<file path="src/rtl/biu_pkg.sv">
// biu_pkg: shared types, default sizing and physical-address helper for the prefetch unit.
package biu_pkg;

   typedef enum logic [1:0] {
      IDLE  = 2'd0,
      FETCH = 2'd1,
      DRAIN = 2'd2
   } state_t;

   localparam int DEF_DEPTH     = 6;
   localparam int DEF_OUT_BYTES = 4;

   // Real-mode translation: segment * 16 + offset, wrapping at 1 MiB.
   function automatic logic [19:0] phys_addr(input logic [15:0] seg, input logic [15:0] off);
      return {seg, 4'h0} + {4'h0, off};
   endfunction

endpackage

</file>
<file path="src/rtl/prefetch_fifo.sv">
// prefetch_fifo: circular byte queue with single-byte push, multi-byte pop, clear and a head window.
module prefetch_fifo #(
   parameter int DEPTH     = 6,
   parameter int OUT_BYTES = 4,
   parameter int CNT_W     = $clog2(DEPTH + 1)
) (
   input  logic                   clk,
   input  logic                   rst,
   input  logic                   clear,
   input  logic                   push,
   input  logic [7:0]             din,
   input  logic                   pop,
   input  logic [2:0]             pop_len,
   output logic [CNT_W-1:0]       count,
   output logic [8*OUT_BYTES-1:0] window
);

   localparam int           PW  = DEPTH > 1 ? $clog2(DEPTH) : 1;
   localparam logic [PW:0]  DEP = (PW + 1)'(DEPTH);

   logic [7:0]       mem_q [DEPTH];
   logic [7:0]       mem_d [DEPTH];
   logic [PW-1:0]    rd_q, rd_d, wr_q, wr_d;
   logic [CNT_W-1:0] cnt_q, cnt_d;
   logic             pop_ok;

   // Pointer sums never exceed 2*DEPTH-2, so a single subtraction wraps them.
   function automatic logic [PW-1:0] wrap(input logic [PW:0] v);
      return v >= DEP ? PW'(v - DEP) : PW'(v);
   endfunction

   always_comb begin
      pop_ok = pop && pop_len != 3'd0 && int'(pop_len) <= int'(cnt_q) && int'(pop_len) <= OUT_BYTES;
      mem_d  = mem_q;
      if (push) mem_d[wr_q] = din;
      wr_d   = push ? wrap({1'b0, wr_q} + (PW + 1)'(1)) : wr_q;
      rd_d   = pop_ok ? wrap({1'b0, rd_q} + (PW + 1)'(pop_len)) : rd_q;
      cnt_d  = cnt_q + CNT_W'(push) - (pop_ok ? CNT_W'(pop_len) : '0);
      if (clear) begin
         wr_d  = '0;
         rd_d  = '0;
         cnt_d = '0;
      end
   end

   always_ff @(posedge clk or negedge rst) begin
      if (!rst) begin
         rd_q  <= '0;
         wr_q  <= '0;
         cnt_q <= '0;
      end else begin
         rd_q  <= rd_d;
         wr_q  <= wr_d;
         cnt_q <= cnt_d;
      end
   end

   always_ff @(posedge clk) mem_q <= mem_d;

   assign count = cnt_q;

   for (genvar i = 0; i < OUT_BYTES; i++) begin : g_lane
      logic [PW-1:0] idx;
      assign idx             = wrap({1'b0, rd_q} + (PW + 1)'(i));
      assign window[8*i +: 8] = int'(cnt_q) > i ? mem_q[idx] : 8'h00;
   end

endmodule

</file>
<file path="src/rtl/biu_prefetch_unit.sv">
// biu_prefetch_unit: fetches code bytes from CS:IP into a prefetch queue, flushes on IP load.
// Define BIU_PREFETCH_STATS_EN to add saturating fetch_cnt/flush_cnt outputs.
module biu_prefetch_unit
   import biu_pkg::*;
#(
   parameter int DEPTH     = DEF_DEPTH,
   parameter int OUT_BYTES = DEF_OUT_BYTES,
   parameter int CNT_W     = $clog2(DEPTH + 1)
) (
   input  logic                   clk,
   input  logic                   rst,
   input  logic [15:0]            cs_base,
   input  logic                   ip_load,
   input  logic [15:0]            ip_load_val,
   output logic                   bus_req,
   output logic [19:0]            bus_addr,
   input  logic                   bus_ack,
   input  logic [7:0]             bus_data,
   output logic [8*OUT_BYTES-1:0] instr,
   output logic [CNT_W-1:0]       instr_count,
   input  logic                   consume,
   input  logic [2:0]             consume_len,
   output logic [15:0]            fetch_ip
`ifdef BIU_PREFETCH_STATS_EN
  ,output logic [15:0]            fetch_cnt,
   output logic [15:0]            flush_cnt
`endif
);

   state_t      state_q, state_d;
   logic [15:0] fetch_ip_q, fetch_ip_d;
   logic [19:0] bus_addr_q, bus_addr_d;
   logic        bus_req_q, bus_req_d;
   logic        push;

   always_comb begin
      state_d    = state_q;
      fetch_ip_d = fetch_ip_q;
      bus_addr_d = bus_addr_q;
      push       = 1'b0;
      case (state_q)
         IDLE: if (!ip_load && int'(instr_count) < DEPTH) begin
            state_d    = FETCH;
            bus_addr_d = phys_addr(cs_base, fetch_ip_q);
         end
         FETCH: if (bus_ack) begin
            state_d    = IDLE;
            push       = !ip_load;
            fetch_ip_d = fetch_ip_q + 16'd1;
         end else if (ip_load) begin
            state_d = DRAIN;
         end
         DRAIN: if (bus_ack) state_d = IDLE;
         default: state_d = IDLE;
      endcase
      if (ip_load) fetch_ip_d = ip_load_val;
      bus_req_d = state_d != IDLE;
   end

   always_ff @(posedge clk or negedge rst) begin
      if (!rst) begin
         state_q    <= IDLE;
         fetch_ip_q <= '0;
         bus_addr_q <= '0;
         bus_req_q  <= 1'b0;
      end else begin
         state_q    <= state_d;
         fetch_ip_q <= fetch_ip_d;
         bus_addr_q <= bus_addr_d;
         bus_req_q  <= bus_req_d;
      end
   end

   prefetch_fifo #(
      .DEPTH     (DEPTH),
      .OUT_BYTES (OUT_BYTES),
      .CNT_W     (CNT_W)
   ) u_fifo (
      .clk     (clk),
      .rst     (rst),
      .clear   (ip_load),
      .push    (push),
      .din     (bus_data),
      .pop     (consume && !ip_load),
      .pop_len (consume_len),
      .count   (instr_count),
      .window  (instr)
   );

   assign bus_req  = bus_req_q;
   assign bus_addr = bus_addr_q;
   assign fetch_ip = fetch_ip_q;

`ifdef BIU_PREFETCH_STATS_EN
   logic [15:0] fetch_cnt_q, fetch_cnt_d, flush_cnt_q, flush_cnt_d;

   always_comb begin
      fetch_cnt_d = fetch_cnt_q + 16'(push && fetch_cnt_q != 16'hFFFF);
      flush_cnt_d = flush_cnt_q + 16'(ip_load && flush_cnt_q != 16'hFFFF);
   end

   always_ff @(posedge clk or negedge rst) begin
      if (!rst) begin
         fetch_cnt_q <= '0;
         flush_cnt_q <= '0;
      end else begin
         fetch_cnt_q <= fetch_cnt_d;
         flush_cnt_q <= flush_cnt_d;
      end
   end

   assign fetch_cnt = fetch_cnt_q;
   assign flush_cnt = flush_cnt_q;
`endif

endmodule
</file>
<file path="config.mk">
export PLATFORM = asap7
export DESIGN_NAME = biu_prefetch_unit
export DESIGN_NICKNAME = d
export VERILOG_FILES = /design/src/rtl/biu_pkg.sv /design/src/rtl/prefetch_fifo.sv /design/src/rtl/biu_prefetch_unit.sv
export SDC_FILE = /design/constraint.sdc
export NUM_CORES = 1
export LEC_CHECK = 0
export BUFFER_PORTS_ARGS = -buffer_cell BUFx2_ASAP7_75t_R
export CAP_MARGIN = 25
export CORE_ASPECT_RATIO = 2
export CORE_MARGIN = 0.75
export CORE_UTILIZATION = 50
export CORNER = WC
export CTS_CLUSTER_DIAMETER = 50
export DETAILED_ROUTE_END_ITERATION = 10
export PLACE_DENSITY_LB_ADDON = 0.1
export SYNTH_ARGS = -nofsm -noshare
export SYNTH_HDL_FRONTEND = slang
export SYNTH_SLANG_ARGS = --single-unit
</file>
<file path="constraint.sdc">
# times in ps, capacitances in fF
create_clock -name clk -period 1760 [get_ports clk]
set_clock_uncertainty 10 [all_clocks]
set_input_delay 0 -clock clk [delete_from_list [all_inputs] [get_ports clk]]
set_output_delay 0 -clock clk [all_outputs]
set_load 0.5 [all_outputs]
</file>
==> results.ini, run 1 <==
[worst_setup_path]
rr_startpoint=u_fifo.count[2]
critical_path.startpoint_type=flip-flop
peak_fanout_along_the_critical_path=27
reg_to_reg_slack_setup_ps=1092
cpPeakStageDelay_ps=103
cp_data_required_time_ps=1750
setup.worst_path.end_class=primary output
cp_cell_sequence=BUFx2 > INVx1 > BUFx2 > NAND2x1 > OA21x2 > OR2x2 > OA211x2 > AOI211x1 > BUFx2
crit_path_buf_inv_count=4
path_delay_family=buffers and inverters
critPathMostFrequentCell=BUFx2_ASAP7_75t_R
cp_slowest_cell=INVx1_ASAP7_75t_R
timing.setup.critical_path_class=reg2out
regToRegEndpoint=u_fifo.count[2]
reg2reg_depth=9
crit_arrival_ps=737

[worst_hold_path]
worst_hold_path.endpoint=bus_addr[17]
min-delay-start=cs_base[13]
holdCritPathClass=in2reg
count_of_cells_along_the_worst_hold_path=5

[layout]
final_cell_mix=BUFx2_ASAP7_75t_R (246), AO21x1_ASAP7_75t_R (120), AND2x2_ASAP7_75t_R (92)
area_growth_pct=20.8
n_diodes=0
fill_cells=1172
final_net_count=1122
post_route_cells_drive_above_1_share_pct=48.7
final_core_utilization_pct=61.0
layout.cells.most_common=BUFx2_ASAP7_75t_R

[global_route]
globalRouteOverflowTotal=0
grt_start_max_net_pins=50
number_of_global_route_vias_before_repair=7092
grt_util_all_layers_pct=10.6
wire_length_of_the_first_global_routing_pass_microns=3440

[place]
dpl.hpwl_microns=1620
place.gp.congestion=0.578
pre_cts_ws_ps=1093
port_buffers=119

[floorplanning]
dieHeight_microns=21.6
placement_rows=74
die-area_sq_um=249
core_area_sq_um=200
die_w_microns=11.5
floorplan.initialDensity_pct=50.5
io-pin-count=120

[clock_network]
max_buffers_root_to_sink=2
clock_tree.htree_level_count=3
cts-buffers-inserted=9
postCtsSetupRepairBufs=0
clk_pin_slew_ps=41
tritoncts_clock_tree=built
cts_num_sinks=96
clockRootBuffer=BUFx4_ASAP7_75t_R
worst_skew_pair.late_latency_ps=98

[timing]
setup_slack_ps=1013
final_total_negative_setup_slack_ps=0
slew_headroom_pct=24.1
hold_viol_final=0
worst_tran_pin_value_ps=243
final_min_period_over_clock_period_pct=42.4
grt_setup_unrepaired=no
crit_path_time_final_ps=747
fmax_ghz=1.34
max_transition_viols_final=0
setup_viol=0

[synthesis]
synth.distinct_cells=34
synthesis.area_per_instance_sq_um=0.121
postSynthRegisterBits=96
synth_async_sr_flop_share_pct=50.0
synth.yosys.warnings=1
syn_inst=837
synthFlopType=DFFHQNx1_ASAP7_75t_R
synth_sequential_area_ratio_pct=31.9
synth_area_sq_um=101

[power]
p_sw_share_pct=31.5
power_per_cell_area_nw_per_um2=1530
power.leakage_nw=1410
p_seq_share_pct=38.5
power_switching_mw=0.0586
p_comb_share_pct=45.0
clock_power_share_pct=16.5
p_int_mw=0.126
ir_worst_vdd_v=0.000797

[routing]
drt-total-wl_microns=2140
drc=0
post_drt_via_cell_ratio=6.39
drt-pass1-iter-count=4
num_vias=7815
m4_wirelength_microns=136
antenna_violating_nets_post_route=0
detail_route.wirelength.m2_microns=892
maxUsedRoutingLayer=M5
dr.first_iter.drc_count=198
wl_per_cell_microns=1.75
m3WireLength_microns=1050

[run_status]
run_status=complete, no violations

[flow_run]
max_cap_violations=0

[worst register-to-register path, stage by stage (launching register included)]
cell,delay [ps]
DFFASRHQNx1_ASAP7_75t_R,176
OR4x1_ASAP7_75t_R,81
AO221x1_ASAP7_75t_R,73
NOR2x1_ASAP7_75t_R,36
XNOR2x2_ASAP7_75t_R,63
AND2x2_ASAP7_75t_R,35
FAx1_ASAP7_75t_R,38
XNOR2x2_ASAP7_75t_R,65
XNOR2x2_ASAP7_75t_R,43
AND2x2_ASAP7_75t_R,27
[timing repair]
item	CTS	global route
gates resized for setup	0	0
hold buffers	117	2
endpoints found under the hold margin	99	2
[power groups by stage]
stage          registers, mW  clock network (mW)  logic (mW)
3_5_place_dp          0.0734                   0      0.0794
2_1_floorplan         0.0710                   0      0.0654
5_1_grt               0.0725              0.0324      0.0886
6_report              0.0717              0.0306      0.0839
3_3_place_gp          0.0733                   0      0.0790
4_1_cts               0.0717              0.0310      0.0841
[per-layer routing]
| layer | up-vias | global-route usage, % |
|---|---|---|
| M1 | 3175 | - |
| M2 | 4228 | 25.2 |
| M3 | 350 | 21.3 |
| M4 | 62 | 2.11 |
| M5 | 0 | 2.94 |
| M6 | 0 | 0 |
| M7 | - | 0 |
[how the worst max path moves through the flow]
stage                         start               to  slack [ps]  cells after the start
detailed placement  u_fifo.count[2]  u_fifo.count[2]        1093                      9
finish               u_fifo.rd_q[2]        instr[30]        1013                      9
floorplan            u_fifo.rd_q[0]   u_fifo.rd_q[1]        1080                     12
global placement    u_fifo.count[2]  u_fifo.count[2]        1098                      9
global route         u_fifo.rd_q[2]        instr[30]         978                      9
CTS                  u_fifo.rd_q[2]        instr[30]        1015                      9
[cell type report]
| cell class | count | area, sq um | area share, % |
|---|---|---|---|
| tap | 148 | 4.32 | 3.54 |
| inverter | 72 | 3.19 | 2.62 |
| timing repair buffer | 246 | 17.9 | 14.7 |
| clock buffer | 11 | 1.47 | 1.21 |
| clock inverter | 5 | 0.365 | 0.299 |
| sequential | 96 | 32.2 | 26.4 |
| tie | 48 | 2.10 | 1.72 |
| multi-input combinational | 597 | 60.2 | 49.5 |
[Yosys cell counts (all sizes together) (13+ instances only)]
cell type | number | area share, %
AO21 | 120 | 10
INV | 72 | 3.2
XNOR2 | 37 | 5.9
OR2 | 27 | 2.3
OA21 | 47 | 4.8
NAND2 | 41 | 3.6
NOR2 | 84 | 7.3
OA211 | 40 | 4.6
DFFHQN | 48 | 14
OR3 | 24 | 2.1
AND3 | 13 | 1.1
BUF | 71 | 5.2
DFFASRHQN | 48 | 18
AND2 | 92 | 8.0
[state kept, by name, indices dropped and copies added (netlist names)]
name / count
bus_req: 1
u_fifo.count: 3
u_fifo.mem_q: 48
fetch_ip: 16
state_q: 2
bus_addr: 20
u_fifo.rd_q: 3
u_fifo.wr_q: 3
[metrics by stage]
stage | hold WS, ps | power, mW | area (sq um) | cells
6_report | 5.24 | 0.186 | 122 | 1223
5_1_grt | 2.41 | 0.194 | 122 | 1223
4_1_cts | 0.120 | 0.187 | 122 | 1221
3_5_place_dp | 14.0 | 0.153 | 111 | 1088
3_3_place_gp | 11.5 | 0.152 | 111 | 1088
2_1_floorplan | -38.2 | 0.136 | 103 | 884
[cells by family (layout without fill, tap and decap cells)]
logic type                 Yosys count  after routing  share of synthesized area (%)
AOI/OAI and AO/OA                  243            243                           24.8
xor gates and xnor gates            43             43                           6.85
buffers and inverters              143            334                           8.31
other                                1             48                         0.0434
and+or+nand+nor                    300            300                           26.4
adders and majority gates           11             11                           1.72
DFF                                 96             96                           31.9
Power figures use the tool's default switching activity.
==> run 2, diff against run 1 <==
--- a/config.mk
+++ b/config.mk
@@ -5,6 +5,7 @@
 export SDC_FILE = /design/constraint.sdc
 export NUM_CORES = 1
 export LEC_CHECK = 0
+export ABC_AREA = 1
 export BUFFER_PORTS_ARGS = -buffer_cell BUFx2_ASAP7_75t_R
 export CAP_MARGIN = 25
 export CORE_ASPECT_RATIO = 2
==> constraint.sdc (replaced) <==
# times in ps, capacitances in fF
create_clock -name clk -period 700 [get_ports clk]
set_clock_uncertainty 10 [all_clocks]
set_input_delay 0 -clock clk [delete_from_list [all_inputs] [get_ports clk]]
set_output_delay 0 -clock clk [all_outputs]
set_load 0.5 [all_outputs]
==> results.ini, run 2 <==
[timing]
final_min_period_over_clock_period_pct=94.2
hold_viol_final=0
grt_setup_unrepaired=no
slew_headroom_pct=19.4
max_transition_viols_final=0
fmax_ghz=1.52
worst_tran_pin_value_ps=258
setup_viol=0
final_total_negative_setup_slack_ps=0
crit_path_time_final_ps=660

[power]
p_comb_share_pct=44.2
p_int_mw=0.333
power_switching_mw=0.181
power_per_cell_area_nw_per_um2=4090
ir_worst_vdd_v=0.00206
clock_power_share_pct=19.9
p_sw_share_pct=35.1
p_seq_share_pct=35.9
power.leakage_nw=1450

[synthesis]
synthesis.area_per_instance_sq_um=0.120
synth.yosys.warnings=1
syn_inst=843
share_of_the_synthesized_area_in_compound_gates_ao_oa_aoi_oai_pct=29.2
synth_comb_area_leader=compound AO/OA/AOI/OAI gates
synth.distinct_cells=43
share_of_the_synthesized_netlist_area_taken_by_xor_and_xnor_gates_pct=3.98
yosys-top-cells-count=AO21x1_ASAP7_75t_R (149), NOR2x1_ASAP7_75t_R (119), INVx1_ASAP7_75t_R (83), NAND2x1_ASAP7_75t_R (74)
synth_area_sq_um=101
postSynthRegisterBits=96
yosysTopAreaCellShare_pct=18.0
synth_sequential_area_ratio_pct=31.8
yosys.cell_count.top_type=AO21x1_ASAP7_75t_R
synthSimpleGateAreaFrac_pct=24.9
synthFlopType=DFFHQNx1_ASAP7_75t_R
netlist.top_cell.by_area=DFFASRHQNx1_ASAP7_75t_R
synth_async_sr_flop_share_pct=50.0
netlist_top_cells_area=DFFASRHQNx1_ASAP7_75t_R (18%), DFFHQNx1_ASAP7_75t_R (14%), AO21x1_ASAP7_75t_R (13%)
area_share_of_fa_ha_maj_cells_after_synthesis_pct=1.07

[layout]
area_growth_pct=24.5
final_net_count=1177
max_flop_register=u_fifo.mem_q
largest_register_ffs=48
final_cell_mix=BUFx2_ASAP7_75t_R (270), AO21x1_ASAP7_75t_R (149), NOR2x1_ASAP7_75t_R (119)
fill_cells=1153
layout.cells.most_common=BUFx2_ASAP7_75t_R
post_route_cells_drive_above_1_share_pct=38.9
final_core_utilization_pct=62.8
n_diodes=0

[worst_setup_path]
timing.setup.critical_path_class=reg2out
setup.worst_path.end_class=primary output
peak_fanout_along_the_critical_path=24
reg_to_reg_slack_setup_ps=92
crit_path_start=u_fifo.rd_q[2]
critical_path.startpoint_type=flip-flop
crit_arrival_ps=650
reg2reg_depth=12
cp_capture_point=instr[9]
rr_startpoint=fetch_ip[4]
regToRegEndpoint=bus_addr[18]
cp_data_required_time_ps=690

[global_route]
grt_util_all_layers_pct=11.6
grt_start_max_net_pins=48
globalRouteOverflowTotal=0
number_of_global_route_vias_before_repair=7849
wire_length_of_the_first_global_routing_pass_microns=3710

[floorplanning]
placement_rows=74
core_area_sq_um=201
die-area_sq_um=250
floorplan.initialDensity_pct=50.4
die_w_microns=11.6
dieHeight_microns=21.6
io-pin-count=120

[routing]
antenna_violating_nets_post_route=0
num_vias=7964
drc=0
drt-pass1-iter-count=4
dr.first_iter.drc_count=135
wl_per_cell_microns=1.79
post_drt_via_cell_ratio=6.23
drt-total-wl_microns=2290

[clock_network]
clk_pin_slew_ps=47
tritoncts_clock_tree=built
clock_tree.htree_level_count=3
cts_num_sinks=96
worst_skew_pair.late_latency_ps=100
max_buffers_root_to_sink=2
postCtsResizedCells=0
cts-buffers-inserted=9
postCtsSetupRepairBufs=0
clockRootBuffer=BUFx4_ASAP7_75t_R

[place]
place.gp.congestion=0.600
dpl.hpwl_microns=1760
port_buffers=119

[run_status]
run_status=complete, no violations

[worst_hold_path]
min-delay-start=consume_len[1]
holdCritPathClass=in2reg

[flow_run]
max_cap_violations=0

-- run 2: stage by stage --
stage               power, mW  cell area (sq um)  hold WS (ps)  std cells  worst slack, ps
finish                  0.515                126          5.26       1278             40.4
global placement        0.399                113          23.3       1120              140
floorplan               0.356                103         -38.2        890              163
detailed placement      0.400                113          23.7       1120              137
global route            0.535                126         0.518       1278             6.92
CTS                     0.517                126         0.196       1278             30.7
-- run 2: kinds of logic after synthesis --
family                   Yosys count
AND/OR/NAND/NOR                  276
adder cells (fa/ha/maj)            6
AO/OA/AOI/OAI                    288
other                              1
buffers and inverters            151
flip-flops                        96
XOR/XNOR                          25
-- run 2: power by group through the flow --
| stage | combinational (mW) | sequential (mW) | clock (mW) |
|---|---|---|---|
| 3_3_place_gp | 0.210 | 0.189 | 0 |
| 4_1_cts | 0.228 | 0.185 | 0.104 |
| 2_1_floorplan | 0.170 | 0.185 | 0 |
| 6_report | 0.228 | 0.185 | 0.103 |
| 5_1_grt | 0.241 | 0.187 | 0.107 |
| 3_5_place_dp | 0.211 | 0.189 | 0 |
-- run 2: repair_timing --
action / 4_1_cts / 5_1_grt
setup endpoints to repair: 0 / 0
hold endpoints to repair: 115 / 0
hold buffers: 142 / 0
-- run 2: critical path: stages, from the launching register on --
cell and delay, ps:
DFFASRHQNx1_ASAP7_75t_R 120, INVx2_ASAP7_75t_R 37, NOR2x1_ASAP7_75t_R 94, AO21x1_ASAP7_75t_R 59, BUFx2_ASAP7_75t_R 99, OA21x2_ASAP7_75t_R 66
AOI221x1_ASAP7_75t_R 23, BUFx2_ASAP7_75t_R 42
-- run 2: how the worst min path moves through the flow --
stage / to / slack (ps) / cells past startpoint
after floorplan: bus_addr[0] / -38 / 0
after global routing: u_fifo.mem_q[42] / 0.5 / 5
final: u_fifo.count[1] / 5 / 6
after global placement: fetch_ip[15] / 23 / 3
after detailed placement: fetch_ip[15] / 24 / 3
after CTS: state_q[0] / 0.2 / 6
-- run 2: final cells by class --
cell class / count / area, sq um / share of cell area [%]
Sequential cell: 96 / 32.2 / 25.5
Inverter: 103 / 4.86 / 3.85
Tie cell: 48 / 2.10 / 1.67
Tap cell: 148 / 4.32 / 3.42
Multi-Input combinational cell: 595 / 59.9 / 47.5
Clock inverter: 4 / 0.627 / 0.497
Clock buffer: 12 / 2.23 / 1.77
Timing Repair Buffer: 272 / 19.9 / 15.8
-- run 2: routing by layer --
| layer | global-route usage (%) | wire length [microns] | vias up |
|---|---|---|---|
| M5 | 3.00 | 53 | 0 |
| M2 | 20.4 | 715 | 4366 |
| M3 | 29.5 | 1400 | 299 |
| M6 | 0 | 0 | 0 |
| M1 | - | - | 3243 |
| M7 | 0 | 0 | - |
| M4 | 2.38 | 124 | 56 |
==> run 3, diff against run 2 <==
--- a/config.mk
+++ b/config.mk
@@ -13,6 +13,7 @@
 export CORE_UTILIZATION = 50
 export CORNER = WC
 export CTS_CLUSTER_DIAMETER = 50
+export CTS_CLUSTER_SIZE = 10
 export DETAILED_ROUTE_END_ITERATION = 10
 export PLACE_DENSITY_LB_ADDON = 0.1
 export SYNTH_ARGS = -nofsm -noshare
==> constraint.sdc (replaced) <==
# times in ps, capacitances in fF
create_clock -name clk -period 740 [get_ports clk]
set_clock_uncertainty 10 [all_clocks]
set_input_delay 0 -clock clk [delete_from_list [all_inputs] [get_ports clk]]
set_output_delay 0 -clock clk [all_outputs]
set_load 0.5 [all_outputs]
==> results.ini, run 3 (synthesis results as in run 2) <==
[run_status]
run_status=complete, no violations

[worst_setup_path]
rr_startpoint=fetch_ip[5]
peak_fanout_along_the_critical_path=38
cpPeakStageDelay_ps=163
setup.worst_path.end_class=primary output
regToRegEndpoint=bus_addr[18]
crit_path_buf_inv_count=3
path_delay_family=buffers and inverters
reg2reg_depth=12
reg_to_reg_slack_setup_ps=124
cp_cell_sequence=BUFx5 > MAJx2 > AO21x1 > BUFx2 > OA21x2 > AOI221x1 > BUFx2
timing.setup.critical_path_class=reg2out
critical_path.startpoint_type=flip-flop
cp_data_required_time_ps=730
crit_arrival_ps=691
critPathMostFrequentCell=BUFx2_ASAP7_75t_R
cp_slowest_cell=DFFASRHQNx1_ASAP7_75t_R

[floorplanning]
core_area_sq_um=201
die-area_sq_um=250
placement_rows=74
dieHeight_microns=21.6
io-pin-count=120
die_w_microns=11.6
floorplan.initialDensity_pct=50.4

[layout]
fill_cells=1158
final_net_count=1172
max_flop_register=u_fifo.mem_q
largest_register_ffs=48
final_cell_mix=BUFx2_ASAP7_75t_R (265), AO21x1_ASAP7_75t_R (149), NOR2x1_ASAP7_75t_R (119)
final_core_utilization_pct=62.6
area_growth_pct=24.0
post_route_cells_drive_above_1_share_pct=38.7
finish.instance_area_sq_um=126
layout.cells.non_filler=1273
n_diodes=0
layout.cells.most_common=BUFx2_ASAP7_75t_R

[place]
port_buffers=119
post-place-cells=1117
dpl.hpwl_microns=1760
placement.cell_area_sq_um=113
place.gp.congestion=0.555

[worst_hold_path]
min-delay-start=consume
holdCritPathClass=in2reg
count_of_cells_along_the_worst_hold_path=6
worst_hold_path.endpoint=u_fifo.rd_q[2]

[clock_network]
clock_tree.htree_level_count=3
hold_buffers=139
postCtsResizedCells=0
cts-buffers-inserted=9
tritoncts_clock_tree=built
worst_skew_pair.late_latency_ps=101
clk_pin_slew_ps=43
clockRootBuffer=BUFx4_ASAP7_75t_R
max_buffers_root_to_sink=2
cts_num_sinks=96
postCtsSetupRepairBufs=0

[power]
power_per_cell_area_nw_per_um2=3900
total_power_mw=0.490
power.leakage_nw=1450
p_seq_share_pct=35.6
clock_power_share_pct=20.2
p_comb_share_pct=44.1
p_int_mw=0.318
p_sw_share_pct=34.7
power_switching_mw=0.170
ir_worst_vdd_v=0.00156

[routing]
drt-pass1-iter-count=4
antenna_violating_nets_post_route=0
dr.first_iter.drc_count=137
drt-total-wl_microns=2300
wl_per_cell_microns=1.80
num_vias=7941
post_drt_via_cell_ratio=6.24
drc=0

[global_route]
grt_util_all_layers_pct=11.6
wire_length_of_the_first_global_routing_pass_microns=3700
grt_start_max_net_pins=39
globalRouteOverflowTotal=0
number_of_global_route_vias_before_repair=7817

[timing]
worst_tran_pin_value_ps=258
grt_setup_unrepaired=no
slew_headroom_pct=19.4
final_total_negative_setup_slack_ps=0
crit_path_time_final_ps=701
setup_viol=0
hold_viol_final=0
max_transition_viols_final=0
fmax_ghz=1.43
final_min_period_over_clock_period_pct=94.7

[flow_run]
max_cap_violations=0

[run 3: cell count changes in the layout (fill, tap and decap cells not counted)]
cell	previous run	this run
BUFx10_ASAP7_75t_R	0	1
INVx3_ASAP7_75t_R	1	2
CKINVDCx5p33_ASAP7_75t_R	1	0
BUFx2_ASAP7_75t_R	270	265
INVx5_ASAP7_75t_R	1	0
[run 3: stage by stage]
step | worst slack [ps] | hold slack, ps
2_1_floorplan | 203 | -38.2
3_3_place_gp | 163 | 23.6
3_5_place_dp | 154 | 23.9
4_1_cts | 36.3 | 1.47
5_1_grt | 14.5 | 0.848
6_report | 39.3 | 6.58
[run 3: routing by layer]
metal	track usage, %	share of wire (%)	routed length [microns]	up-vias
M7	0	0	0	-
M6	0	0	0	0
M5	2.45	1.9	44	0
M4	2.86	5.9	135	51
M3	29.9	61	1410	314
M2	19.6	31	708	4343
M1	-	-	-	3233
[run 3: worst max-delay path by stage]
stage,start,to,cells past startpoint
6_report,u_fifo.rd_q[0],instr[9],7
5_1_grt,u_fifo.rd_q[0],instr[10],7
4_1_cts,u_fifo.rd_q[0],instr[15],7
3_5_place_dp,u_fifo.rd_q[0],instr[15],7
3_3_place_gp,u_fifo.rd_q[0],instr[9],7
2_1_floorplan,u_fifo.count[0],u_fifo.count[2],13
[run 3: worst reg2reg max path, stage delays in order, from the launching register on]
cell and delay, ps:
DFFASRHQNx1_ASAP7_75t_R 132, INVx1_ASAP7_75t_R 57, FAx1_ASAP7_75t_R 47, INVx1_ASAP7_75t_R 32, NAND2x1_ASAP7_75t_R 37, AOI21x1_ASAP7_75t_R 36, NAND3x1_ASAP7_75t_R 44, AOI21x1_ASAP7_75t_R 43
NAND2x1_ASAP7_75t_R 27, XOR2x2_ASAP7_75t_R 43, BUFx2_ASAP7_75t_R 30, OAI21x1_ASAP7_75t_R 17, BUFx2_ASAP7_75t_R 34
[run 3: area by class of cell]
type,instances,area [sq um],share of cell area [%]
Multi-Input combinational cell,595,59.9,47.7
Sequential cell,96,32.2,25.6
Timing Repair Buffer,267,19.5,15.5
Inverter,103,4.86,3.87
Tap cell,148,4.32,3.44
Clock buffer,13,2.43,1.94
Tie cell,48,2.10,1.67
Clock inverter,3,0.277,0.221
[run 3: power groups by stage]
stage          Sequential, mW  Clock (mW)  Combinational (mW)
2_1_floorplan           0.175           0               0.161
3_3_place_gp            0.179           0               0.198
6_report                0.175      0.0990               0.216
5_1_grt                 0.177       0.103               0.228
4_1_cts                 0.175      0.0999               0.216
3_5_place_dp            0.179           0               0.199
